<file path="src/rtl/vga_draw_arbiter_pkg.sv">
// vga_draw_arbiter_pkg
// Shared constants and types for the VGA rectangle-fill arbiter:
//   - screen size of the 160x120 VGA adapter
//   - requester indices (screen clear, guess pegs, feedback pegs)
//   - arbiter state encoding
//   - 3-bit colour constants
//   - helpers for the round-robin pointer and on-screen clipping
package vga_draw_arbiter_pkg;

  localparam int SCREEN_W = 160;
  localparam int SCREEN_H = 120;

  localparam int REQ_CLEAR    = 0;
  localparam int REQ_GUESS    = 1;
  localparam int REQ_FEEDBACK = 2;

  typedef enum logic [1:0] {
    IDLE = 2'd0,
    DRAW = 2'd1,
    DONE = 2'd2
  } state_t;

  typedef logic [2:0] color_t;

  localparam color_t BLACK = 3'b000;
  localparam color_t WHITE = 3'b111;
  localparam color_t RED   = 3'b100;
  localparam color_t GREEN = 3'b010;

  // Pointer value after granting a one-hot requester: the one just above it, mod 3.
  function automatic logic [1:0] nextPtr(input logic [2:0] grant);
    logic [1:0] ptr;
    ptr = 2'd0;
    case (grant)
      3'b001:  ptr = 2'd1;
      3'b010:  ptr = 2'd2;
      3'b100:  ptr = 2'd0;
      default: ptr = 2'd0;
    endcase
    return ptr;
  endfunction

  // Counters are wider than the screen, so anything at or past the edge is clipped.
  function automatic logic onScreen(input logic [8:0] x, input logic [7:0] y);
    return (x < 9'(SCREEN_W)) && (y < 8'(SCREEN_H));
  endfunction

endpackage

</file>
<file path="src/rtl/vga_draw_arbiter_if.sv">
// vga_draw_arbiter_if
// Bundles the requester side and the VGA write port of the draw arbiter.
//   req/req_x/req_y/req_w/req_h/req_color : three packed rectangle requests
//   gnt/done                               : one-hot per-requester pulses
//   busy                                   : arbiter not idle
//   vga_x/vga_y/vga_color/vga_plot         : VGA adapter write port
// master = the requesters/VGA consumer side, slave = the arbiter.
interface vga_draw_arbiter_if;
  import vga_draw_arbiter_pkg::*;

  logic [2:0]  req;
  logic [23:0] req_x;
  logic [20:0] req_y;
  logic [23:0] req_w;
  logic [20:0] req_h;
  logic [8:0]  req_color;

  logic [2:0]  gnt;
  logic [2:0]  done;
  logic        busy;
  logic [7:0]  vga_x;
  logic [6:0]  vga_y;
  color_t      vga_color;
  logic        vga_plot;

  modport master (
    output req, req_x, req_y, req_w, req_h, req_color,
    input  gnt, done, busy, vga_x, vga_y, vga_color, vga_plot
  );

  modport slave (
    input  req, req_x, req_y, req_w, req_h, req_color,
    output gnt, done, busy, vga_x, vga_y, vga_color, vga_plot
  );

endinterface

</file>
<file path="src/rtl/vga_draw_arbiter_rr_select3.sv">
// rr_select3
// Combinational three-way round-robin selector.
//   req_i   : pending requests
//   ptr_i   : requester with highest priority this round (0..2)
//   grant_o : one-hot winner, searching upward from ptr_i modulo 3; zero if no request
module rr_select3 (
  input  logic [2:0] req_i,
  input  logic [1:0] ptr_i,
  output logic [2:0] grant_o
);

  // Each pointer value fixes a rotated priority order.
  always_comb begin
    grant_o = 3'b000;
    case (ptr_i)
      2'd1: begin
        if (req_i[1])      grant_o = 3'b010;
        else if (req_i[2]) grant_o = 3'b100;
        else if (req_i[0]) grant_o = 3'b001;
      end
      2'd2: begin
        if (req_i[2])      grant_o = 3'b100;
        else if (req_i[0]) grant_o = 3'b001;
        else if (req_i[1]) grant_o = 3'b010;
      end
      default: begin
        if (req_i[0])      grant_o = 3'b001;
        else if (req_i[1]) grant_o = 3'b010;
        else if (req_i[2]) grant_o = 3'b100;
      end
    endcase
  end

endmodule

</file>
<file path="src/rtl/vga_draw_arbiter.sv">
// vga_draw_arbiter
// Arbitrates three rectangle-fill requesters onto one VGA adapter write port.
// A granted rectangle is filled one pixel per cycle in raster order; pixels
// outside the 160x120 screen still take a cycle but are not plotted.
//   clk    : system clock
//   resetn : synchronous, active-low reset
//   bus    : request inputs, gnt/done/busy and the VGA write port (slave side)
module vga_draw_arbiter
  import vga_draw_arbiter_pkg::*;
(
  input  logic               clk,
  input  logic               resetn,
  vga_draw_arbiter_if.slave  bus
);

  state_t      state_q;
  logic [1:0]  ptr_q;
  logic [2:0]  owner_q;
  logic [2:0]  gnt_q;
  logic [2:0]  done_q;
  logic [7:0]  x0_q;
  logic [7:0]  w_q;
  logic [6:0]  y0_q;
  logic [6:0]  h_q;
  logic [8:0]  curX_q;
  logic [7:0]  curY_q;
  color_t      vgaColor_q;
  logic        vgaPlot_q;

  logic [2:0]  grantVec;
  logic [7:0]  selX;
  logic [6:0]  selY;
  logic [7:0]  selW;
  logic [6:0]  selH;
  color_t      selColor;

  logic [8:0]  xLast;
  logic [7:0]  yLast;
  logic [8:0]  nextX_d;
  logic [7:0]  nextY_d;
  logic        zeroSize;
  logic        lastPixel;

  rr_select3 u_rrSelect (
    .req_i   (bus.req),
    .ptr_i   (ptr_q),
    .grant_o (grantVec)
  );

  // Pick the winner's rectangle fields out of the packed request buses.
  always_comb begin
    selX     = bus.req_x[8*REQ_CLEAR +: 8];
    selY     = bus.req_y[7*REQ_CLEAR +: 7];
    selW     = bus.req_w[8*REQ_CLEAR +: 8];
    selH     = bus.req_h[7*REQ_CLEAR +: 7];
    selColor = bus.req_color[3*REQ_CLEAR +: 3];
    case (grantVec)
      3'b010: begin
        selX     = bus.req_x[8*REQ_GUESS +: 8];
        selY     = bus.req_y[7*REQ_GUESS +: 7];
        selW     = bus.req_w[8*REQ_GUESS +: 8];
        selH     = bus.req_h[7*REQ_GUESS +: 7];
        selColor = bus.req_color[3*REQ_GUESS +: 3];
      end
      3'b100: begin
        selX     = bus.req_x[8*REQ_FEEDBACK +: 8];
        selY     = bus.req_y[7*REQ_FEEDBACK +: 7];
        selW     = bus.req_w[8*REQ_FEEDBACK +: 8];
        selH     = bus.req_h[7*REQ_FEEDBACK +: 7];
        selColor = bus.req_color[3*REQ_FEEDBACK +: 3];
      end
      default: ;
    endcase
  end

  // Raster stepping. Widened counters keep x0+w-1 / y0+h-1 from wrapping;
  // xLast/yLast are meaningless for a zero-size rectangle, which zeroSize covers.
  always_comb begin
    xLast     = {1'b0, x0_q} + {1'b0, w_q} - 9'd1;
    yLast     = {1'b0, y0_q} + {1'b0, h_q} - 8'd1;
    zeroSize  = (w_q == 8'd0) || (h_q == 7'd0);
    lastPixel = (curX_q == xLast) && (curY_q == yLast);
    if (curX_q == xLast) begin
      nextX_d = {1'b0, x0_q};
      nextY_d = curY_q + 8'd1;
    end else begin
      nextX_d = curX_q + 9'd1;
      nextY_d = curY_q;
    end
  end

  // Control FSM with registered outputs. The grant edge already loads the first
  // pixel, so gnt and the first plot share the first DRAW cycle.
  always_ff @(posedge clk) begin
    if (!resetn) begin
      state_q    <= IDLE;
      ptr_q      <= 2'd0;
      owner_q    <= 3'b000;
      gnt_q      <= 3'b000;
      done_q     <= 3'b000;
      x0_q       <= 8'd0;
      w_q        <= 8'd0;
      y0_q       <= 7'd0;
      h_q        <= 7'd0;
      curX_q     <= 9'd0;
      curY_q     <= 8'd0;
      vgaColor_q <= BLACK;
      vgaPlot_q  <= 1'b0;
    end else begin
      case (state_q)
        IDLE: begin
          gnt_q     <= 3'b000;
          done_q    <= 3'b000;
          vgaPlot_q <= 1'b0;
          if (grantVec != 3'b000) begin
            state_q    <= DRAW;
            owner_q    <= grantVec;
            gnt_q      <= grantVec;
            ptr_q      <= nextPtr(grantVec);
            x0_q       <= selX;
            w_q        <= selW;
            y0_q       <= selY;
            h_q        <= selH;
            curX_q     <= {1'b0, selX};
            curY_q     <= {1'b0, selY};
            vgaColor_q <= selColor;
            vgaPlot_q  <= (selW != 8'd0) && (selH != 7'd0) &&
                          onScreen({1'b0, selX}, {1'b0, selY});
          end
        end

        DRAW: begin
          gnt_q <= 3'b000;
          if (zeroSize || lastPixel) begin
            state_q   <= DONE;
            done_q    <= owner_q;
            vgaPlot_q <= 1'b0;
          end else begin
            curX_q    <= nextX_d;
            curY_q    <= nextY_d;
            vgaPlot_q <= onScreen(nextX_d, nextY_d);
          end
        end

        DONE: begin
          // Always pass through IDLE so a waiting requester is never granted here.
          state_q   <= IDLE;
          done_q    <= 3'b000;
          vgaPlot_q <= 1'b0;
        end

        default: begin
          state_q   <= IDLE;
          gnt_q     <= 3'b000;
          done_q    <= 3'b000;
          vgaPlot_q <= 1'b0;
        end
      endcase
    end
  end

  assign bus.gnt       = gnt_q;
  assign bus.done      = done_q;
  assign bus.busy      = (state_q != IDLE);
  assign bus.vga_x     = curX_q[7:0];
  assign bus.vga_y     = curY_q[6:0];
  assign bus.vga_color = vgaColor_q;
  assign bus.vga_plot  = vgaPlot_q;

endmodule

</file>
<file path="src/flat_wrapper.sv">
// flat-port wrapper written by rule: the top's interface ports become plain ports
module vga_draw_arbiter_flat import vga_draw_arbiter_pkg::*;
  (clk, resetn, bus_req, bus_req_x, bus_req_y, bus_req_w, bus_req_h, bus_req_color, bus_gnt, bus_done, bus_busy, bus_vga_x, bus_vga_y, bus_vga_color, bus_vga_plot);
  vga_draw_arbiter_if bus_i ();
  input  logic clk;
  input  logic resetn;
  input wire logic [$bits(bus_i.req)-1:0] bus_req;
  input wire logic [$bits(bus_i.req_x)-1:0] bus_req_x;
  input wire logic [$bits(bus_i.req_y)-1:0] bus_req_y;
  input wire logic [$bits(bus_i.req_w)-1:0] bus_req_w;
  input wire logic [$bits(bus_i.req_h)-1:0] bus_req_h;
  input wire logic [$bits(bus_i.req_color)-1:0] bus_req_color;
  output wire logic [$bits(bus_i.gnt)-1:0] bus_gnt;
  output wire logic [$bits(bus_i.done)-1:0] bus_done;
  output wire logic [$bits(bus_i.busy)-1:0] bus_busy;
  output wire logic [$bits(bus_i.vga_x)-1:0] bus_vga_x;
  output wire logic [$bits(bus_i.vga_y)-1:0] bus_vga_y;
  output wire logic [$bits(bus_i.vga_color)-1:0] bus_vga_color;
  output wire logic [$bits(bus_i.vga_plot)-1:0] bus_vga_plot;
  assign bus_i.req = bus_req;
  assign bus_i.req_x = bus_req_x;
  assign bus_i.req_y = bus_req_y;
  assign bus_i.req_w = bus_req_w;
  assign bus_i.req_h = bus_req_h;
  assign bus_i.req_color = bus_req_color;
  assign bus_gnt = bus_i.gnt;
  assign bus_done = bus_i.done;
  assign bus_busy = bus_i.busy;
  assign bus_vga_x = bus_i.vga_x;
  assign bus_vga_y = bus_i.vga_y;
  assign bus_vga_color = bus_i.vga_color;
  assign bus_vga_plot = bus_i.vga_plot;
  vga_draw_arbiter u_core (.clk(clk), .resetn(resetn), .bus(bus_i));
endmodule
</file>
<file path="config.mk">
export PLATFORM = ihp-sg13g2
export DESIGN_NAME = vga_draw_arbiter_flat
export DESIGN_NICKNAME = d
export VERILOG_FILES = /design/src/rtl/vga_draw_arbiter_pkg.sv /design/src/rtl/vga_draw_arbiter_if.sv /design/src/rtl/vga_draw_arbiter_rr_select3.sv /design/src/rtl/vga_draw_arbiter.sv /design/src/flat_wrapper.sv
export SDC_FILE = /design/constraint.sdc
export NUM_CORES = 1
export LEC_CHECK = 0
export BUFFER_PORTS_ARGS = -buffer_cell sg13g2_buf_4
export CAP_MARGIN = 5
export CORE_UTILIZATION = 35
export CTS_CLUSTER_SIZE = 4
export DETAILED_ROUTE_END_ITERATION = 10
export PLACE_DENSITY = 0.56
export SLEW_MARGIN = 20
export SYNTH_ARGS = -nofsm -noshare
export SYNTH_HDL_FRONTEND = slang
export SYNTH_SLANG_ARGS = --single-unit
</file>
<file path="constraint.sdc">
create_clock -name clk -period 2.87 [get_ports clk]
set_input_delay 0.574 -clock clk [delete_from_list [all_inputs] [get_ports clk]]
set_output_delay 0.574 -clock clk [all_outputs]
set_load 0.05 [all_outputs]
</file>
* After elaboration in Yosys (flattened, before gate mapping)
Cells that the tools add are included.
** Word-level totals
- Word-level logic and storage cells :: 86
- Output and inout port bits :: 26
- Bits of input ports :: 104
- Bits in registers :: 64
** Cells by class
- Mux-type cells :: 32
- Magnitude comparators :: 4
- Reduce and logical (&&, ||, !) cells :: 19
- Equal/unequal tests :: 12
- Add/subtract/negate cells :: 6
** Operator list (number)
- 8-bit case mux with 2 select lines :: 3
- 7-bit case mux with 2 select lines :: 2
- 9-bit two-way mux :: 3
- 8-bit two-way mux :: 3
- 3-bit two-way mux :: 7
- 3-bit case mux with 2 select lines :: 3
- 9-bit case mux with 2 select lines :: 1
- 8-bit by 8-bit adder with 9-bit output :: 1
- 9-bit by 1-bit adder with 9-bit output (second input constant) :: 1
- 9-bit equality test :: 1
- 9-bit by 8-bit < comparator with 1-bit output (second input constant) :: 1
- 9-bit by 1-bit subtractor with 9-bit output (second input constant) :: 1
- 7-bit by 7-bit adder with 8-bit output :: 1
- 8-bit by 1-bit adder with 8-bit output (second input constant) :: 1
- 8-bit equality test :: 1
- 8-bit zero test :: 1
- 8-bit by 7-bit < comparator with 1-bit output (second input constant) :: 1
- 8-bit < comparator (second input constant) :: 1
- 2-bit two-way mux :: 4
- 2-bit case mux with 2 select lines :: 2
- 8-bit nonzero test :: 1
- 8-bit by 1-bit subtractor with 8-bit output (second input constant) :: 1
- 7-bit zero test :: 1
- 7-bit < comparator (second input constant) :: 1
- other kinds (17) :: 30

* Logic depth before layout (Yosys ltp)
Gate-level depths: netlist of the first run.
- Depth in word-level cells :: 11
- Gate-level depth with buffers :: 16
- Mapped depth without buffers :: 11

* Modules after synthesis
From an unflattened synthesis of the first run, not the netlist that was laid out.
** Unflattened totals
- Cells, all modules :: 792
- Area, all modules :: 10356.2 µm²
** Modules (own cells, without submodules)
- vga_draw_arbiter :: cells an instance 779, area an instance 10245.5 µm², instances 1, sequential area each 3135.3 µm²
- rr_select3 :: cells an instance 13, area an instance 110.7 µm², instances 1, sequential area each 0.0 µm²

* Worst setup path before layout of the first run
OpenSTA, ideal clock, no wires.
- Path kind :: register to register
- From :: register u_core.x0_q[4]
- To :: register u_core.curY_q[1]
- Data required time :: 2.751 ns
- Path buffers :: 4
- Period minus slack after synthesis :: 2.097 ns
- Setup time :: 0.119 ns
- Path slack :: 0.773 ns
- Arrival time :: 1.978 ns
- Cell stages (with the launch flop) :: 16
- Cell sequence :: dfrbpq_1 buf_8 xnor2_1 mux2_2 o21ai_1 buf_2 a21oi_1 a221oi_1 a221oi_1 a221oi_1 buf_2 and4_1 buf_2 nor2_2 mux2_1 and3_1
** Between the ends
- Word-level cells in the longest chain between the ends :: 7
- Elaborated cells on any way between the ends :: 10
- Classes of those cells :: add/sub (2); eq/ne (2); mux (3); reduce/logical (3)
** RTL lines
- start, declared :: line vga_draw_arbiter.sv:21 : logic [7:0] x0_q;
- start signal, assigned :: line vga_draw_arbiter.sv:120 : x0_q <= selX;
- 8-bit by 8-bit adder with 9-bit output (*) :: line vga_draw_arbiter.sv:79 : xLast = {1'b0, x0_q} + {1'b0, w_q} - 9'd1;
- 9-bit by 1-bit subtractor with 9-bit output (*) :: line vga_draw_arbiter.sv:79
- 9-bit equality test (*) :: line vga_draw_arbiter.sv:82, vga_draw_arbiter.sv:83
- 1-bit logical AND :: line vga_draw_arbiter.sv:82 : lastPixel = (curX_q == xLast) && (curY_q == yLast);
- 1-bit logical OR :: line vga_draw_arbiter.sv:134 : if (zeroSize || lastPixel) begin
- 2-bit inequality test (no source line)
- 3-bit AND reduction (no source line)
- end signal, assigned :: line vga_draw_arbiter.sv:125 : curY_q <= {1'b0, selY};
- end signal, assigned :: line vga_draw_arbiter.sv:140 : curY_q <= nextY_d;
- end, declared :: line vga_draw_arbiter.sv:26 : logic [7:0] curY_q;
Every way passes the cells marked *; elsewhere a longest branch is shown, timed or not. The select of a mux whose other input is x is not followed.
A chain may end at the register's enable or synchronous reset.

* Final worst setup path of the first run
- From :: register u_core.x0_q[2]
- To :: register u_core.curY_q[1]
The elaborated chain is that of the path after synthesis.

==> results of run 1 <==
## sequential cells by signal, indices dropped and copies added, names as in the netlist, 7 cells and up
signal	flops
u_core.curY_q	8
u_core.y0_q	7
u_core.curX_q	9
u_core.w_q	8
u_core.h_q	7
u_core.x0_q	8
## final timing paths
kind	from	to	cells past startpoint
setup / recovery	u_core.x0_q[2]$_SDFFE_PN0P_	u_core.curY_q[1]$_SDFFE_PN0P_	12
hold / removal	u_core.bus.gnt[1]$_SDFFE_PN0N_	u_core.bus.gnt[1]$_SDFFE_PN0N_	2
setup reg to reg	u_core.x0_q[2]$_SDFFE_PN0P_	u_core.curY_q[1]$_SDFFE_PN0P_	12
hold reg to reg	u_core.bus.gnt[1]$_SDFFE_PN0N_	u_core.bus.gnt[1]$_SDFFE_PN0N_	2
## worst reg2reg max path, stage delays in order, from the launching register on
cell and delay, ns:
dfrbpq_1 0.23, xnor2_1 0.19, a21oi_2 0.15, nor2_1 0.20
a21oi_1 0.18, a221oi_1 0.18, a221oi_1 0.12, a221oi_1 0.35
and4_1 0.31, nor2_2 0.11, buf_2 0.13, mux2_1 0.14
and3_1 0.11
## stage by stage
stage	setup slack (ns)	hold slack [ns]	std cells	power [mW]	util (%)
floorplan	0.7729	0.2972	826	2.830	-
global placement	0.4349	0.2852	932	3.293	42.63
detailed placement	0.3955	0.2916	932	3.286	42.63
CTS	0.3718	0.2992	951	4.460	45.35
global route	0.07623	0.3106	951	4.703	45.35
finish	0.3626	0.3000	951	4.434	45.35
## metal layers
layer | wire length, um | vias to the layer above | global-route usage [%]
Metal4 | 518 | 0 | 0.08611
Metal3 | 13120 | 91 | 15.48
Metal1 | - | 3002 | -
Metal2 | 11810 | 2548 | 18.46
Metal5 | 0 | - | 0
## power by group
part	switching [mW]	internal (mW)
clock network	0.326	0.835
logic	0.974	0.735
registers	0.169	1.39
total	1.47	2.96
## layout make-up
| cell class | count | area [um2] | share of cell area (%) |
|---|---|---|---|
| clock inverters | 2 | 10.89 | 0.08591 |
| flip-flops and latches | 62 | 3037 | 23.97 |
| multi-input cells | 596 | 5986 | 47.24 |
| repair buffers | 187 | 2302 | 18.17 |
| inverters | 25 | 136.1 | 1.074 |
| clock buffers | 17 | 749.3 | 5.914 |
| tie cells | 62 | 450.0 | 3.551 |
## cells by family (layout without fill, tap and decap cells)
| kind of cell | Yosys count | count (layout) | synth area share (%) |
|---|---|---|---|
| AOI/OAI and AO/OA | 202 | 202 | 21.32 |
| muxes | 22 | 22 | 4.134 |
| and+or+nand+nor | 327 | 327 | 28.30 |
| other | 1 | 62 | 0.07317 |
| xor gates and xnor gates | 45 | 45 | 6.586 |
| DFF | 62 | 62 | 30.62 |
| buffers and inverters | 106 | 231 | 8.964 |
## cell usage in the layout, fill, tap and decap left out, types with 27 or more instances in the layout
cell type / n
nor3_1: 28
and2_1: 37
a21oi_1: 79
inv_1: 27
buf_1: 56
xnor2_1: 31
nor2_1: 90
buf_4: 130
o21ai_1: 48
nand2_1: 75
dfrbpq_1: 62
a221oi_1: 30
tiehi: 62
==> summary.txt, run 1 <==
STA
  – Fmax: 398.8 MHz
  – Period utilization: 87.37%
  – Min Tclk post-route: 2.507 ns
  – Unrepaired setup endpoints after global routing: no
  – Final hold vios: 0
  – Worst slew pin tran: 0.3583 ns
  – Relative slew margins: 85.71%
  – Pins Over Slew Limit: 0
  – TNS Setup: 0 ns
  – Setup Skew: 0.004095 ns
  – Max-fanout violation count: 1
  – Setup violators final: 0

Worst hold path
  – Hold Path Class: reg2reg

Finish
  – Net count, final: 1055
  – Diode count: 0
  – Fillers: 1762
  – Layout area overhead: 27.75%
  – Final Instance Area: 12670 um2
  – Share of layout cells above drive strength 1: 17.35%

Floorplanning
  – Die Y: 203.3 um
  – Die width: 203.3 um
  – I/O pins: 130
  – Tapcells: 0
  – Core area: 27940 um2
  – Initial Util: 35.50%
  – Row count: 44
  – Die ar.: 41350 um2

Clocking
  – Hold buffer count at CTS: 0
  – Number of H-tree levels: 4
  – Setup Buffers After CTS: 0
  – Post-CTS Resized: 0
  – CTS max path bufs: 2
  – Num CTS Buffers: 17
  – CTS Root Cell: buf_8
  – Worst-path clk slew: 0.03 ns
  – Clock sink total: 62
  – Latest clock arrival within the worst-skew pair: 0.30 ns
  – CTS tree: done

Setup path
  – Worst Path Buf+Inv: 1
  – CP Class: reg2reg
  – CP Capture Type: flop
  – Kind of start point of the critical path: flop
  – Slowest CP cell: a221oi_1
  – FF-to-FF setup slack: 0.36 ns
  – Worst EP required: 3.05 ns
  – Crit-path leading delay family: compound AO/OA/AOI/OAI gates
  – Critical path cell sequence: xnor2_1 > a21oi_2 > nor2_1 > a21oi_1 > a221oi_1 > a221oi_1 > a221oi_1 > and4_1 > nor2_2 > buf_2 > mux2_1 > and3_1
  – CP peak stage delay: 0.35 ns
  – Crit path top cell by count: a221oi_1
  – Max Fanout on Critical Path: 7
  – Crit path arrival time: 2.69 ns

Global routing
  – Total global routing overflow: 0
  – Overall global routing resource usage: 8.452%
  – Largest net degree at the start of global routing: 17
  – First-pass GRT wire length: 39330 um
  – Antenna violations before repair: 0
  – Vias in the first global route: 5887

Power
  – VDD IR max: 3.840 mV
  – Pwr/cell area: 349.9 nW/um2
  – Pleak: 1021 nW

Synth
  – Top cells by area, synth: dfrbpq_1 (31%), a21oi_1 (7.2%), nor2_1 (6.6%), nand2_1 (5.5%), xnor2_1 (4.5%)
  – Synth Register Bits: 62
  – Synth cell count leaders: nor2_1 (90), a21oi_1 (79), nand2_1 (75)
  – Top cell type's share of synthesized area: 30.62%
  – Synth cell types: 35
  – Post-synthesis sequential area ratio: 30.62%
  – Syn Std Cell Area: 9919 um2
  – Dominant synthesized flop cell: dfrbpq_1
  – Syn. warnings: 1
  – Syn Inst Count: 765
  – Top-count cell post-synth: nor2_1
  – Post-synth top area cell: dfrbpq_1
  – Synth Area per Inst: 12.97 um2

Routing
  – Via Count: 5641
  – 1st-iter DRT viols: 237
  – DRT Wirelength: 25450 um
  – DR DRC count: 0
  – Routed wire per std cell: 26.76 um
  – Post-route ant nets: 0
  – DRT Pass-1 Iters: 4
  – Via density: 5.932

Placed design
  – GPL Wtd Cong: 0.6117
  – HPWL after DPL: 21210 um
  – Buffers on Ports: 129
  – Placed cell areas: 11910 um2

Run status
  – Status: finished with violations
  – Failing checks: max-fanout violations

Run
  – Max-cap viol count: 0
Note: power is estimated with default switching activity, not from simulation.
==> run 2, diff against run 1 <==
Settings changed: PLACE_DENSITY 0.56 to 0.55, SYNTH_HIERARCHICAL set to 1.
==> run 2 against run 1 <==
The run still ends with max-fanout violations unresolved. Largest cell class unchanged. Via count grew 6.3%. Sequential share of layout area is essentially flat. Critical path depth shrank 1. Setup slack lost 0.046 ns. Register-to-register slack lost 0.05 ns. Global-route usage grew 0.18 points. Clock-buffer cell count is the same. Synthesized cell count grew 3.5%.
==> summary.txt, run 2 <==
Run status
  – Status: finished with violations
  – Failing checks: max-fanout violations

Setup path
  – Worst EP required: 3.01 ns
  – Worst R2R End: u_core/curY_q[1]$_SDFFE_PN0P_
  – Slowest CP cell: and4_1
  – FF-to-FF setup slack: 0.32 ns
  – CP peak stage delay: 0.29 ns
  – Worst Path Buf+Inv: 1
  – Worst path depth: 11
  – CP Capture Type: flop
  – CP Class: reg2reg
  – Max Fanout on Critical Path: 8
  – Kind of start point of the critical path: flop
  – Critical path launch point: u_core/x0_q[6]$_SDFFE_PN0P_
  – Crit path arrival time: 2.70 ns
  – Crit path top cell by count: xnor2_1
  – Crit-path leading delay family: simple AND/OR/NAND/NOR gates
  – Worst r2r src: u_core/x0_q[6]$_SDFFE_PN0P_
  – Reg2Reg Depth: 11
  – Critical path cell sequence: xnor2_1 > xnor2_1 > mux2_1 > nand2b_1 > nand4_1 > nor4_2 > and4_1 > a21o_1 > buf_2 > nand2_2 > a221oi_1

Power
  – Pleak: 1072 nW
  – VDD IR max: 4.872 mV
  – Pwr/cell area: 381.3 nW/um2

Global routing
  – First-pass GRT wire length: 41900 um
  – Largest net degree at the start of global routing: 17
  – Antenna violations before repair: 0
  – Total global routing overflow: 0
  – Overall global routing resource usage: 8.634%
  – Vias in the first global route: 6287

Floorplanning
  – Die ar.: 42860 um2
  – Initial Util: 35.53%
  – Tapcells: 0
  – I/O pins: 130
  – Die Y: 207.0 um
  – Die width: 207.0 um
  – Row count: 45
  – Core area: 29150 um2

Worst hold path
  – Hold Path Class: reg2reg
  – Worst Hold Path Cells: 2
  – Worst Hold Path EP: u_core/bus.gnt[1]$_SDFFE_PN0N_
  – HP Start: u_core/bus.gnt[1]$_SDFFE_PN0N_

Routing
  – 1st-iter DRT viols: 256
  – Via density: 6.150
  – DRT Wirelength: 27190 um
  – WL Metal2: 12590 um
  – DRT Pass-1 Iters: 5
  – Detail Route Metal3 WL: 14100 um
  – Post-route ant nets: 0
  – Via Count: 5996
  – Metal4 WL: 485 um
  – Routed wire per std cell: 27.89 um
  – DR DRC count: 0

Finish
  – Layout area overhead: 26.31%
  – Share of layout cells above drive strength 1: 16.92%
  – Largest register by flop count: u_core/curX_q
  – Max reg flops: 9
  – Final Instance Area: 13080 um2
  – Commonest non-fill, non-tap cell in the layout: buf_4
  – Diode count: 0
  – Net count, final: 1081
  – Leading cell types in the layout, fill and taps excluded: buf_4 (129), nor2_1 (101), a21oi_1 (67)

Clocking
  – Latest clock arrival within the worst-skew pair: 0.30 ns
  – Post-CTS Resized: 0
  – Clock sink total: 64
  – CTS Root Cell: buf_8
  – Hold buffer count at CTS: 0
  – CTS tree: done
  – Number of H-tree levels: 4
  – Num CTS Buffers: 17
  – CTS max path bufs: 2
  – Worst-path clk slew: 0.03 ns
  – Setup Buffers After CTS: 0

Synth
  – Synth cell types: 35
  – Top cells by area, synth: dfrbpq_1 (30%), a221oi_1 (8.1%), nor2_1 (7.1%), a21oi_1 (5.9%), buf_1 (4.6%)
  – Post-synth top area cell: dfrbpq_1
  – Synth Register Bits: 64
  – Synth Area per Inst: 13.08 um2
  – Post-synthesis sequential area ratio: 30.27%
  – Syn. warnings: 5
  – Top cell type's share of synthesized area: 30.27%
  – Dominant synthesized flop cell: dfrbpq_1
  – Syn Inst Count: 792
  – Synth cell count leaders: nor2_1 (101), a21oi_1 (67), buf_1 (66)
  – Syn Std Cell Area: 10360 um2
  – Top-count cell post-synth: nor2_1

Placed design
  – GPL Wtd Cong: 0.6558
  – HPWL after DPL: 23020 um
  – Placed cell areas: 12330 um2
  – Buffers on Ports: 129

STA
  – Hold_ws: 0.2993 ns
  – Min Tclk post-route: 2.553 ns
  – Worst slew pin tran: 0.4067 ns
  – Max-fanout violation count: 1
  – Final hold vios: 0
  – Fmax: 391.7 MHz
  – TNS Setup: 0 ns
  – Setup violators final: 0
  – Unrepaired setup endpoints after global routing: no
  – Relative slew margins: 83.78%
  – Setup Skew: 0.01171 ns
  – Period utilization: 88.96%
  – Pins Over Slew Limit: 0

Run
  – Max-cap viol count: 0
run 2: changes by cell type in the layout (fill, tap and decap cells not counted), moves of 6 or more:
cell | previous run | this run
and2_1 | 37 | 45
a21oi_1 | 79 | 67
nand3b_1 | 2 | 8
a22oi_1 | 25 | 11
nand2_1 | 75 | 54
nor2_1 | 90 | 101
a221oi_1 | 30 | 58
mux2_2 | 6 | 0
run 2: worst min-delay path, stage by stage (launching register included):
cell and delay (ns):
dfrbpq_1 0.18, nand2_1 0.04, a21oi_1 0.05
run 2: metrics by stage:
| step | instances | power [mW] | setup slack [ns] | util [%] |
|---|---|---|---|---|
| floorplan | 855 | 3.280 | 0.6563 | - |
| global placement | 958 | 3.843 | 0.2489 | 42.31 |
| detailed placement | 958 | 3.834 | 0.1787 | 42.31 |
| CTS | 975 | 5.009 | 0.3347 | 44.88 |
| global route | 975 | 5.299 | 0.1379 | 44.88 |
| finish | 975 | 4.988 | 0.3168 | 44.88 |
run 2: kinds of logic (layout without fill, tap and decap cells):
group	Yosys count	after routing	share of synthesized area [%]
simple gates	354	354	30.61
other cells	1	64	0.07008
flops	64	64	30.27
compound gates	202	202	21.69
mux	11	11	1.927
xor+xnor	43	43	6.027
buf+inv	117	237	9.408
run 2: per-layer routing:
layer,global-route usage (%),vias up,part of all wire [%]
Metal1,-,3136,-
Metal2,18.57,2784,46
Metal3,16.09,74,52
Metal4,0,2,1.8
Metal5,0,-,0.051
run 2: how the worst max path moves through the flow:
stage / end / slack, ns
after floorplan: u_core/bus.vga_plot$_SDFF_PN0_ / 0.66
after global placement: u_core/bus.vga_plot$_SDFF_PN0_ / 0.25
after detailed placement: u_core/bus.vga_plot$_SDFF_PN0_ / 0.18
after CTS: u_core/curY_q[1]$_SDFFE_PN0P_ / 0.33
after global routing: u_core/curY_q[1]$_SDFFE_PN0P_ / 0.14
final: u_core/curY_q[1]$_SDFFE_PN0P_ / 0.32
run 2: cell type report:
cell class,count,area [um2]
tie,64,464.5
sequential,64,3135
timing repair buffer,194,2351
fill,1840,16070
multi-input combinational,610,6240
clock buffer,17,749.3
inverter,26,141.5
run 2: where the power goes:
group          internal [mW]  total (mW)  switching, mW
clock                  0.832        1.15          0.322
combinational          0.885        2.14           1.25
sequential              1.49        1.69          0.203
==> run 3, diff against run 2 <==
Settings changed: BUFFER_PORTS_ARGS -buffer_cell sg13g2_buf_4 to unset, DONT_BUFFER_PORTS set to 1, PLACE_DENSITY 0.55 to 0.5.
==> run 3 against run 2 <==
The run still ends with max-fanout violations unresolved. Utilization fell by 6.4 points. Worst hold slack improved by 0.022 ns. Largest cell class unchanged. Die area did not move. Critical path depth rose by 1. First-iteration DRC count rose by 73%. Fmax rose by 4.6%.
==> summary.txt, run 3 (synthesis results as in run 2) <==
Run status
  – Status: finished with violations
  – Failing checks: max-fanout violations

Finish
  – Layout area overhead: 8.339%
  – Max reg flops: 9
  – Commonest non-fill, non-tap cell in the layout: nor2_1
  – Share of layout cells above drive strength 1: 4.009%
  – Leading cell types in the layout, fill and taps excluded: nor2_1 (101), a21oi_1 (67), buf_1 (65)
  – Diode count: 0
  – Fillers: 1914
  – Largest register by flop count: u_core/curX_q
  – Final Instance Area: 11220 um2
  – Non-Filler Instances: 848
  – Net count, final: 954

Routing
  – DRT Pass-1 Iters: 4
  – DRT Wirelength: 25240 um
  – 1st-iter DRT viols: 443
  – Routed wire per std cell: 29.76 um
  – Via Count: 5657
  – DR DRC count: 0
  – Post-route ant nets: 0
  – Via density: 6.671

Power
  – Pleak: 1158 nW
  – Pwr/cell area: 428.5 nW/um2
  – Clock network power share: 24.0%
  – Logic pwr share: 38.2%
  – VDD IR max: 5.908 mV
  – Switching pwr: 1.756 mW
  – Cell Int Power: 3.051 mW
  – Reg power frac: 37.8%
  – Power consumption: 4.808 mW
  – Sw frac: 36.52%

Clocking
  – Post-CTS Resized: 0
  – Latest clock arrival within the worst-skew pair: 0.30 ns
  – Num CTS Buffers: 17
  – CTS tree: done
  – Worst-path clk slew: 0.03 ns
  – Clock sink total: 64
  – CTS Root Cell: buf_8
  – CTS max path bufs: 2
  – Hold buffer count at CTS: 0
  – Setup Buffers After CTS: 0
  – Number of H-tree levels: 4

Placed design
  – HPWL after DPL: 21400 um
  – Post-Place Cells: 831
  – Buffers on Ports: 0
  – Placed cell areas: 10470 um2
  – GPL Wtd Cong: 0.6558

Run
  – Max-cap viol count: 0

STA
  – Setup Skew: 0.006070 ns
  – Min Tclk post-route: 2.441 ns
  – Setup violators final: 0
  – Final hold vios: 0
  – Relative slew margins: 84.20%
  – Worst slew pin tran: 0.3962 ns
  – TNS Setup: 0 ns
  – Fmax: 409.7 MHz
  – Period utilization: 85.06%
  – Unrepaired setup endpoints after global routing: no
  – Max-fanout violation count: 1
  – Pins Over Slew Limit: 0

Global routing
  – First-pass GRT wire length: 38870 um
  – Largest net degree at the start of global routing: 18
  – Vias in the first global route: 5677
  – Antenna violations before repair: 0
  – Overall global routing resource usage: 8.025%
  – Total global routing overflow: 0

Floorplanning
  – Tapcells: 0
  – Initial Util: 35.53%
  – Die ar.: 42860 um2
  – Die width: 207.0 um
  – I/O pins: 130
  – Die Y: 207.0 um
  – Row count: 45
  – Core area: 29150 um2

Setup path
  – Max Fanout on Critical Path: 8
  – CP Class: reg2reg
  – FF-to-FF setup slack: 0.43 ns
  – Worst EP required: 3.04 ns
  – Kind of start point of the critical path: flop
  – Critical path cell sequence: nor4_1 > nand2_1 > o21ai_1 > or3_1 > a21o_1 > o21ai_1 > a221oi_1 > buf_1 > a21oi_1 > buf_1 > nor3_1 > nor3_2
  – Slowest CP cell: a221oi_1
  – Crit path arrival time: 2.61 ns
  – CP Capture Type: flop
  – CP peak stage delay: 0.28 ns

Worst hold path
  – Hold Path Class: reg2reg
==> run 3: cell types whose count changed in the layout (fill, tap and decap cells not counted) <==
cell	before	now
buf_1	61	65
buf_2	4	2
buf_4	129	0
==> run 3: final cells by class <==
type	instances	area [um2]	area share, %
multi-input cells	610	6240	55.61
flip-flops and latches	64	3135	27.94
clock buffers	17	749.3	6.679
repair buffers	67	489.9	4.366
tie cells	64	464.5	4.140
inverters	26	141.5	1.261
==> run 3: worst paths after layout <==
kind                                   end                          from  cells past startpoint
max          u_core/curX_q[1]$_SDFFE_PN0P_    u_core/h_q[2]$_SDFFE_PN0P_                     12
min           u_core/ptr_q[0]$_SDFFE_PN0P_  u_core/ptr_q[0]$_SDFFE_PN0P_                      2
max reg2reg  u_core/curX_q[1]$_SDFFE_PN0P_    u_core/h_q[2]$_SDFFE_PN0P_                     12
min reg2reg   u_core/ptr_q[0]$_SDFFE_PN0P_  u_core/ptr_q[0]$_SDFFE_PN0P_                      2
==> run 3: stage by stage <==
step	worst slack, ns	hold WS, ns	util (%)
finish	0.4289	0.3213	38.49
detailed placement	0.2754	0.3141	35.92
floorplan	0.6563	0.2736	-
global route	0.1898	0.3442	38.49
CTS	0.4373	0.3231	38.49
global placement	0.3694	0.3134	35.92
==> run 3: critical path: cells and delay by family, from the launching register on <==
family / cells / cell delay (ns)
buf+inv: 2 / 0.36
simple gates: 5 / 0.73
flops: 1 / 0.25
compound gates: 5 / 0.98
==> run 3: power groups by stage <==
| stage | clock network [mW] | registers (mW) | logic (mW) |
|---|---|---|---|
| 2_1_floorplan | 0 | 1.61 | 1.67 |
| 3_3_place_gp | 0 | 1.84 | 1.78 |
| 3_5_place_dp | 0 | 1.84 | 1.83 |
| 4_1_cts | 1.17 | 1.83 | 1.83 |
| 5_1_grt | 1.21 | 1.86 | 2.04 |
| 6_report | 1.15 | 1.82 | 1.84 |
==> run 3: metal layers <==
metal,wire (um),track usage (%),up-vias
Metal1,-,-,2888
Metal2,12080,18.46,2621
Metal3,12370,13.96,146
Metal4,765,0.06227,2
Metal5,16,0,-
